File: src/rtl/filter_coef_loader.sv
// filter_coef_loader
//   Coefficient controller for a TAPS-tap FIR filter. Holds NBANK coefficient
//   banks written by a host, streams a requested bank into the filter's
//   coefficient write port, and mutes the sample stream while coefficients
//   are changing and while the filter pipeline flushes.
//
// Ports
//   clk, reset           clock; asynchronous active-high reset
//   cfg_we/bank/idx/data host write into bank storage
//   cfg_err              1-cycle pulse: host write rejected
//   load_req/load_bank   level request to load a bank into the filter
//   load_ack             1-cycle pulse: request accepted (also LOAD cycle 0)
//   busy                 high during LOAD and FLUSH
//   done                 1-cycle pulse: load + flush complete
//   coef_valid           filter holds a completely loaded bank
//   h_write/h_idx/h_data filter coefficient write port
//   x_in_src / x_in_flt  sample in / muted sample out (combinational)
module filter_coef_loader #(
    parameter int TAPS      = 32,
    parameter int IDX_W     = 5,
    parameter int DW        = 16,
    parameter int NBANK     = 4,
    parameter int BANK_W    = 2,
    parameter int FLUSH_CYC = 38
) (
    input  logic              clk,
    input  logic              reset,
    input  logic              cfg_we,
    input  logic [BANK_W-1:0] cfg_bank,
    input  logic [IDX_W-1:0]  cfg_idx,
    input  logic [DW-1:0]     cfg_data,
    output logic              cfg_err,
    input  logic              load_req,
    input  logic [BANK_W-1:0] load_bank,
    output logic              load_ack,
    output logic              busy,
    output logic              done,
    output logic              coef_valid,
    output logic              h_write,
    output logic [IDX_W-1:0]  h_idx,
    output logic [DW-1:0]     h_data,
    input  logic [DW-1:0]     x_in_src,
    output logic [DW-1:0]     x_in_flt
);
    localparam int CNT_W = $clog2(FLUSH_CYC + 1);
    localparam logic [IDX_W:0]   TAPS_L   = TAPS[IDX_W:0];
    localparam logic [IDX_W-1:0] LAST_IDX = IDX_W'(TAPS - 1);
    localparam logic [CNT_W-1:0] FLUSH_L  = CNT_W'(FLUSH_CYC);

    typedef enum logic [1:0] {S_IDLE, S_LOAD, S_FLUSH} state_t;

    state_t             state_q, state_d;
    logic [BANK_W-1:0]  bank_q, bank_d;
    logic [CNT_W-1:0]   cnt_q, cnt_d;
    logic               load_ack_q, load_ack_d;
    logic               cfg_err_q, cfg_err_d;
    logic               done_q, done_d;
    logic               busy_q, busy_d;
    logic               coef_valid_q, coef_valid_d;
    logic               h_write_q, h_write_d;
    logic [IDX_W-1:0]   h_idx_q, h_idx_d;
    logic [DW-1:0]      h_data_q, h_data_d;
    logic [DW-1:0]      mem_q [NBANK][TAPS];

    logic idx_ok, wr_ok, fwd0;

    // A write to the bank currently being streamed would tear the set, so it
    // is refused; every other in-range write lands.
    assign idx_ok = ({1'b0, cfg_idx} < TAPS_L);
    assign wr_ok  = cfg_we && idx_ok && !(state_q == S_LOAD && cfg_bank == bank_q);
    // Same-edge host write to tap 0 of the bank being accepted: stream the new word.
    assign fwd0   = cfg_we && (cfg_bank == load_bank) && (cfg_idx == '0);

    always_ff @(posedge clk or posedge reset) begin
        if (reset) begin
            for (int b = 0; b < NBANK; b++)
                for (int t = 0; t < TAPS; t++)
                    mem_q[b][t] <= '0;
        end else if (wr_ok) begin
            mem_q[cfg_bank][cfg_idx] <= cfg_data;
        end
    end

    always_ff @(posedge clk or posedge reset) begin
        if (reset) begin
            state_q      <= S_IDLE;
            bank_q       <= '0;
            cnt_q        <= '0;
            load_ack_q   <= 1'b0;
            cfg_err_q    <= 1'b0;
            done_q       <= 1'b0;
            busy_q       <= 1'b0;
            coef_valid_q <= 1'b0;
            h_write_q    <= 1'b0;
            h_idx_q      <= '0;
            h_data_q     <= '0;
        end else begin
            state_q      <= state_d;
            bank_q       <= bank_d;
            cnt_q        <= cnt_d;
            load_ack_q   <= load_ack_d;
            cfg_err_q    <= cfg_err_d;
            done_q       <= done_d;
            busy_q       <= busy_d;
            coef_valid_q <= coef_valid_d;
            h_write_q    <= h_write_d;
            h_idx_q      <= h_idx_d;
            h_data_q     <= h_data_d;
        end
    end

    always_comb begin
        state_d      = state_q;
        bank_d       = bank_q;
        cnt_d        = cnt_q;
        load_ack_d   = 1'b0;
        done_d       = 1'b0;
        coef_valid_d = coef_valid_q;
        h_write_d    = 1'b0;
        h_idx_d      = h_idx_q;
        h_data_d     = h_data_q;
        cfg_err_d    = cfg_we && !wr_ok;
        case (state_q)
            S_IDLE: begin
                if (load_req) begin
                    // Tap 0 is driven together with the ack.
                    state_d      = S_LOAD;
                    bank_d       = load_bank;
                    load_ack_d   = 1'b1;
                    coef_valid_d = 1'b0;
                    h_write_d    = 1'b1;
                    h_idx_d      = '0;
                    h_data_d     = fwd0 ? cfg_data : mem_q[load_bank][0];
                end
            end
            S_LOAD: begin
                if (h_idx_q == LAST_IDX) begin
                    state_d = S_FLUSH;
                    cnt_d   = '0;
                end else begin
                    h_write_d = 1'b1;
                    h_idx_d   = h_idx_q + 1'b1;
                    h_data_d  = mem_q[bank_q][h_idx_q + 1'b1];
                end
            end
            S_FLUSH: begin
                // Counting 0..FLUSH_CYC inclusive gives the accept-to-done
                // latency of 1 + TAPS + FLUSH_CYC edges.
                if (cnt_q == FLUSH_L) begin
                    state_d      = S_IDLE;
                    done_d       = 1'b1;
                    coef_valid_d = 1'b1;
                end else begin
                    cnt_d = cnt_q + 1'b1;
                end
            end
            default: state_d = S_IDLE;
        endcase
        busy_d = (state_d != S_IDLE);
    end

    assign cfg_err    = cfg_err_q;
    assign load_ack   = load_ack_q;
    assign busy       = busy_q;
    assign done       = done_q;
    assign coef_valid = coef_valid_q;
    assign h_write    = h_write_q;
    assign h_idx      = h_idx_q;
    assign h_data     = h_data_q;
    assign x_in_flt   = (state_q == S_IDLE && coef_valid_q) ? x_in_src : '0;
endmodule

File: config.mk
export PLATFORM = ihp-sg13g2
export DESIGN_NAME = filter_coef_loader
export DESIGN_NICKNAME = d
export VERILOG_FILES = /design/src/rtl/filter_coef_loader.sv
export SDC_FILE = /design/constraint.sdc
export NUM_CORES = 2
export LEC_CHECK = 0
export BUFFER_PORTS_ARGS = -buffer_cell sg13g2_buf_4
export CORE_MARGIN = 35
export CORE_UTILIZATION = 35
export CTS_BUF_LIST = sg13g2_buf_4 sg13g2_buf_8 sg13g2_buf_16
export DETAILED_ROUTE_END_ITERATION = 8
export PLACE_DENSITY_LB_ADDON = 0.25
export RECOVER_POWER = 50
export SYNTH_ARGS = -nofsm -noshare
export SYNTH_HDL_FRONTEND = slang
export SYNTH_SLANG_ARGS = --single-unit
export TNS_END_PERCENT = 50
File: constraint.sdc
create_clock -name clk -period 73.1 [get_ports clk]
set_input_delay 14.62 -clock clk [delete_from_list [all_inputs] [get_ports clk]]
set_output_delay 14.62 -clock clk [all_outputs]
set_load 0.01 [all_outputs]
# Word level (Yosys, flattened, before mapping)
# Cells that the tools add are included.
dict set report word_totals {
  reg_bits 2085
  inputBits 45
  wordCells 222
}
dict set report classes {
  add_sub_neg 2
  order_cmp 7
  eq_ne 11
  mux 38
  n_bitwise 5
  reduce_logical 20
}
# operator n
set ops {}
lappend ops {{$mux W512} 5}
lappend ops {{$bmux W512 S2} 2}
lappend ops {{$bwmux W2048} 1}
lappend ops {{$demux W512 S2} 1}
lappend ops {{$mux W16} 7}
lappend ops {{$bmux W16 S5} 1}
lappend ops {{$demux W16 S5} 1}
lappend ops {{$pmux W16 S2} 1}
lappend ops {{$ge A6 B6 Y1 const B} 2}
lappend ops {{$mux W6} 2}
lappend ops {{$not A5 Y6} 2}
lappend ops {{$pmux W6 S2} 1}
lappend ops {{$mux W5} 2}
lappend ops {{$pmux W5 S2} 1}
lappend ops {{$ge A3 B3 Y1 const B} 3}
lappend ops {{$not A2 Y3} 3}
lappend ops {{$reduce_and A3 Y1} 3}
lappend ops {{$logic_and A1 B1 Y1} 8}
lappend ops {{$ne A2 B2 Y1 const B} 4}
lappend ops {{$reduce_bool A2 Y1} 4}
lappend ops {{$mux W1} 7}
lappend ops {{$add A6 B1 Y6 const B} 1}
lappend ops {{$eq A6 B6 Y1 const B} 1}
lappend ops {{$lt A6 B1 Y1 const B} 1}
lappend ops {{other kinds (14)} 19}

# Depth between registers and ports, before layout
dict set report depth {
  word_depth 9
  ltp_mapped 12
  mapped_depth_nobuf 8
}

# Worst setup path before layout
# OpenSTA, ideal clock, no wires.
dict set report synth_path {
  path_type {input-to-output}
  start {input port x_in_src[0]}
  end {output port x_in_flt[0]}
  arrival_time_ns 14.706
  slack_ns 43.774
  cell_stages 1
  n_path_buf 0
  path_cell_list {and2_1}
}
dict set report synth_between {
  elab_chain_cells 1
}
# element line
set synth_lines {}
lappend synth_lines {{start: declaration} 42} ;# input logic [DW-1:0] x_in_src,
lappend synth_lines {{$mux W16} 170} ;# assign x_in_flt = (state_q == S_IDLE && coef_valid_q) ? x_in_src : '0;
lappend synth_lines {{end: declaration} 43} ;# output logic [DW-1:0] x_in_flt
# No other way between the ends.

# Worst setup path in the final report
dict set report layout_path {
  start {input port x_in_src[3]}
  end {output port x_in_flt[3]}
}
# Same word-level chain as after synthesis.

==> load_flow_metrics.sql <==
INSERT INTO impl_metrics (metric_group, metric, value, unit) VALUES
('finish', 'utilization', '38.2', '%'),
('timing', 'timing.slew.headroom', '35.0', '%'),
('grt', 'grt_util_all_layers', '8.92', '%'),
('placed_design', 'finalWeightedCongestion', '0.512', ''),
('run_status', 'violations', 'fanout limit', ''),
('timing', 'tightestPinTransition', '1.63', 'ns'),
('setup_path', 'regToRegEndpoint', 'h_data[9]', ''),
('detailed_routing', 'drc_errors', '0', ''),
('cts', 'cts.path.max_buffers', '4', ''),
('setup_path', 'timing.critical_path.from_type', 'primary input', ''),
('cts', 'cts_sinks', '2084', ''),
('finish', 'post_route_cells_drive_above_1_share', '5.68', '%'),
('synth', 'ys_dominant_reg_cell', 'dfrbpq_1', ''),
('detailed_routing', 'vias', '59700', ''),
('floorplanning', 'design.die.area', '0.625', 'mm2'),
('setup_path', 'worstReg2RegStart', 'h_idx[0]', ''),
('placed_design', 'port_buffers', '87', ''),
('floorplanning', 'taps', '0', ''),
('timing', 'final.hold.worst_slack', '0.308', 'ns'),
('grt', 'first_global_vias', '65800', ''),
('setup_path', 'worst_ep_required_time', '58.48', 'ns'),
('detailed_routing', 'routed_wirelength', '447000', 'um'),
('setup_path', 'arrival', '14.87', 'ns'),
('floorplanning', 'die-width', '791', 'um'),
('setup_path', 'ff2ff_path_depth', '12', ''),
('power', 'power.density_cell_area', '19.0', 'mW/mm2'),
('finish', 'post-route-cell-area', '0.197', 'mm2'),
('placed_design', 'place_hpwl', '338000', 'um'),
('grt', 'maximum_number_of_pins_on_one_net_before_global_route_repair', '17', ''),
('placed_design', 'placement.cell_area', '0.181', 'mm2'),
('timing', 'final.min_clock_period', '29.49', 'ns'),
('finish', 'final_nets', '7667', ''),
('timing', 'final_min_period_over_clock_period', '40.3', '%'),
('cts', 'post_cts_resize_count', '0', ''),
('synth', 'synth_seq_cells', '2084', ''),
('run_status', 'run_status', 'complete, but fails checks', ''),
('timing', 'finalSetupViolations', '0', ''),
('grt', 'number_of_antenna_violations_at_the_first_check_in_global_routing', '9', ''),
('setup_path', 'critical_path_class', 'primary input to output pin', ''),
('setup_path', 'critPathCapture', 'x_in_flt[3]', ''),
('setup_path', 'startpoint', 'x_in_src[3]', ''),
('synth', 'syn-instance-count', '6727', ''),
('synth', 'synth_top_cells_by_count', 'mux2_1, dfrbpq_1, mux4_1, buf_1, buf_4', ''),
('synth', 'yosysUniqueCellTypes', '37', ''),
('min_path', 'min-delay-path-class', 'flop to flop', ''),
('timing', 'max_transition_viols_final', '0', ''),
('setup_path', 'path_max_fanout', '1', ''),
('timing', 'finalClockSkew', '0.0173', 'ns'),
('synth', 'post-synth-top-area-cell', 'dfrbpq_1', ''),
('cts', 'cts_hold_buf', '0', ''),
('setup_path', 'timing.critical_path.to_type', 'output pin', ''),
('floorplanning', 'floorplan.initialDensity', '35.3', '%'),
('timing', 'fmax', '33.9', 'MHz'),
('detailed_routing', 'detail_route.wl_per_cell', '58.5', 'um'),
('cts', 'tritoncts', 'done', ''),
('synth', 'postSynthNetCount', '6772', ''),
('synth', 'synth_top_cells_by_area', 'dfrbpq_1, mux2_1, mux4_1, buf_8, buf_4', ''),
('grt', 'grt_pass1_wl', '620000', 'um'),
('synth', 'synth_largest_type_area_fraction', '56.2', '%'),
('detailed_routing', 'initial_drt_markers', '3554', ''),
('cts', 'clk_pin_slew_worst_paths', '0.03', 'ns'),
('setup_path', 'r2r_slack', '68.56', 'ns'),
('run', 'timing.max_cap.violations', '0', ''),
('synth', 'synth_sequential_area_ratio', '56.2', '%'),
('cts', 'htreeDepth', '6', ''),
('floorplanning', 'rows', '189', ''),
('floorplanning', 'fp.dieH', '791', 'um'),
('detailed_routing', 'antenna_left', '0', ''),
('power', 'worst_ir_drop_vdd', '0.000456', 'V'),
('cts', 'postCtsSetupBuffers', '0', ''),
('timing', 'number_of_max_fanout_violations_in_the_final_report', '2', '');
sequential cells by signal, indices dropped and copies added (netlist names):
name,cells
done,1
bank_q,2
busy,1
state_q,2
h_data,16
cnt_q,6
cfg_err,1
load_ack,1
coef_valid,1
h_idx,5
mem_q,2048
critical path, cell delays in order:
cell    delay [ns]
buf_4         0.06
and2_1        0.09
buf_4         0.10
power by group:
group | internal (uW) | switching (uW)
sequential | 1710 | 48.5
combinational | 399 | 462
clock | 722 | 368
total | 2840 | 878
area by class of cell:
class / count / area (um2)
antenna: 8 / 43.5
clock buffer: 363 / 16400
clock inverter: 1 / 10.9
fill: 29700 / 318000
inverter: 29 / 161
multi-input combinational: 3810 / 67900
sequential: 2084 / 102000
timing repair buffer: 1354 / 10200
layout by cell type, fill, tap and decap left out, types with 8 or more instances in the layout:
cell / instances
and2_1: 47
a21oi_1: 54
nand3b_1: 8
and3_1: 11
buf_4: 52
mux2_1: 2248
buf_1: 1300
inv_1: 27
mux4_1: 421
o21ai_1: 149
nor4_1: 13
and4_1: 9
buf_16: 362
antennanp: 8
or2_1: 19
a22oi_1: 161
nor2_1: 184
a221oi_1: 85
nand2b_1: 109
nand2_1: 114
nor2b_1: 15
nand4_1: 33
a21o_1: 21
nor3_1: 21
nand3_1: 48
dfrbpq_1: 2084
xnor2_1: 11
how the worst min path moves through the flow:
stage | cells after the start | start | endpoint
final | 2 | h_data[7] | h_data[7]
after global routing | 1 | mem_q[1539] | mem_q[1539]
after CTS | 2 | h_data[4] | h_data[4]
after detailed placement | 2 | h_data[4] | h_data[4]
after global placement | 2 | h_data[7] | h_data[7]
after floorplan | 1 | mem_q[189] | mem_q[189]
stage by stage:
step	cells	setup slack, ns
final	7649	43.61
after global routing	7642	43.59
after CTS	7641	43.60
after detailed placement	7277	43.60
after global placement	7277	43.59
after floorplan	6727	23.44
kinds of logic (layout without fill, tap and decap cells):
family,count (synthesis),after routing,share of synthesized area [%]
buffers and inverters,833,1747,6.46
DFF,2084,2084,56.2
AOI/OAI and AO/OA,470,470,2.80
and+or+nand+nor,655,655,3.15
muxes,2669,2669,31.3
other,0,8,0
xor gates and xnor gates,16,16,0.128
per-layer routing:
metal   vias to the layer above  global-route usage [%]  part of all wire [%]  routed length [um]
Metal1                    28500                       -                     -                   -
Metal2                    30000                    20.0                    49              220000
Metal3                     1131                    15.3                    47              210000
Metal4                       55                   0.706                   3.6               16000
Metal5                        -                  0.0605                  0.23                1030
Power figures use the tool's default switching activity.
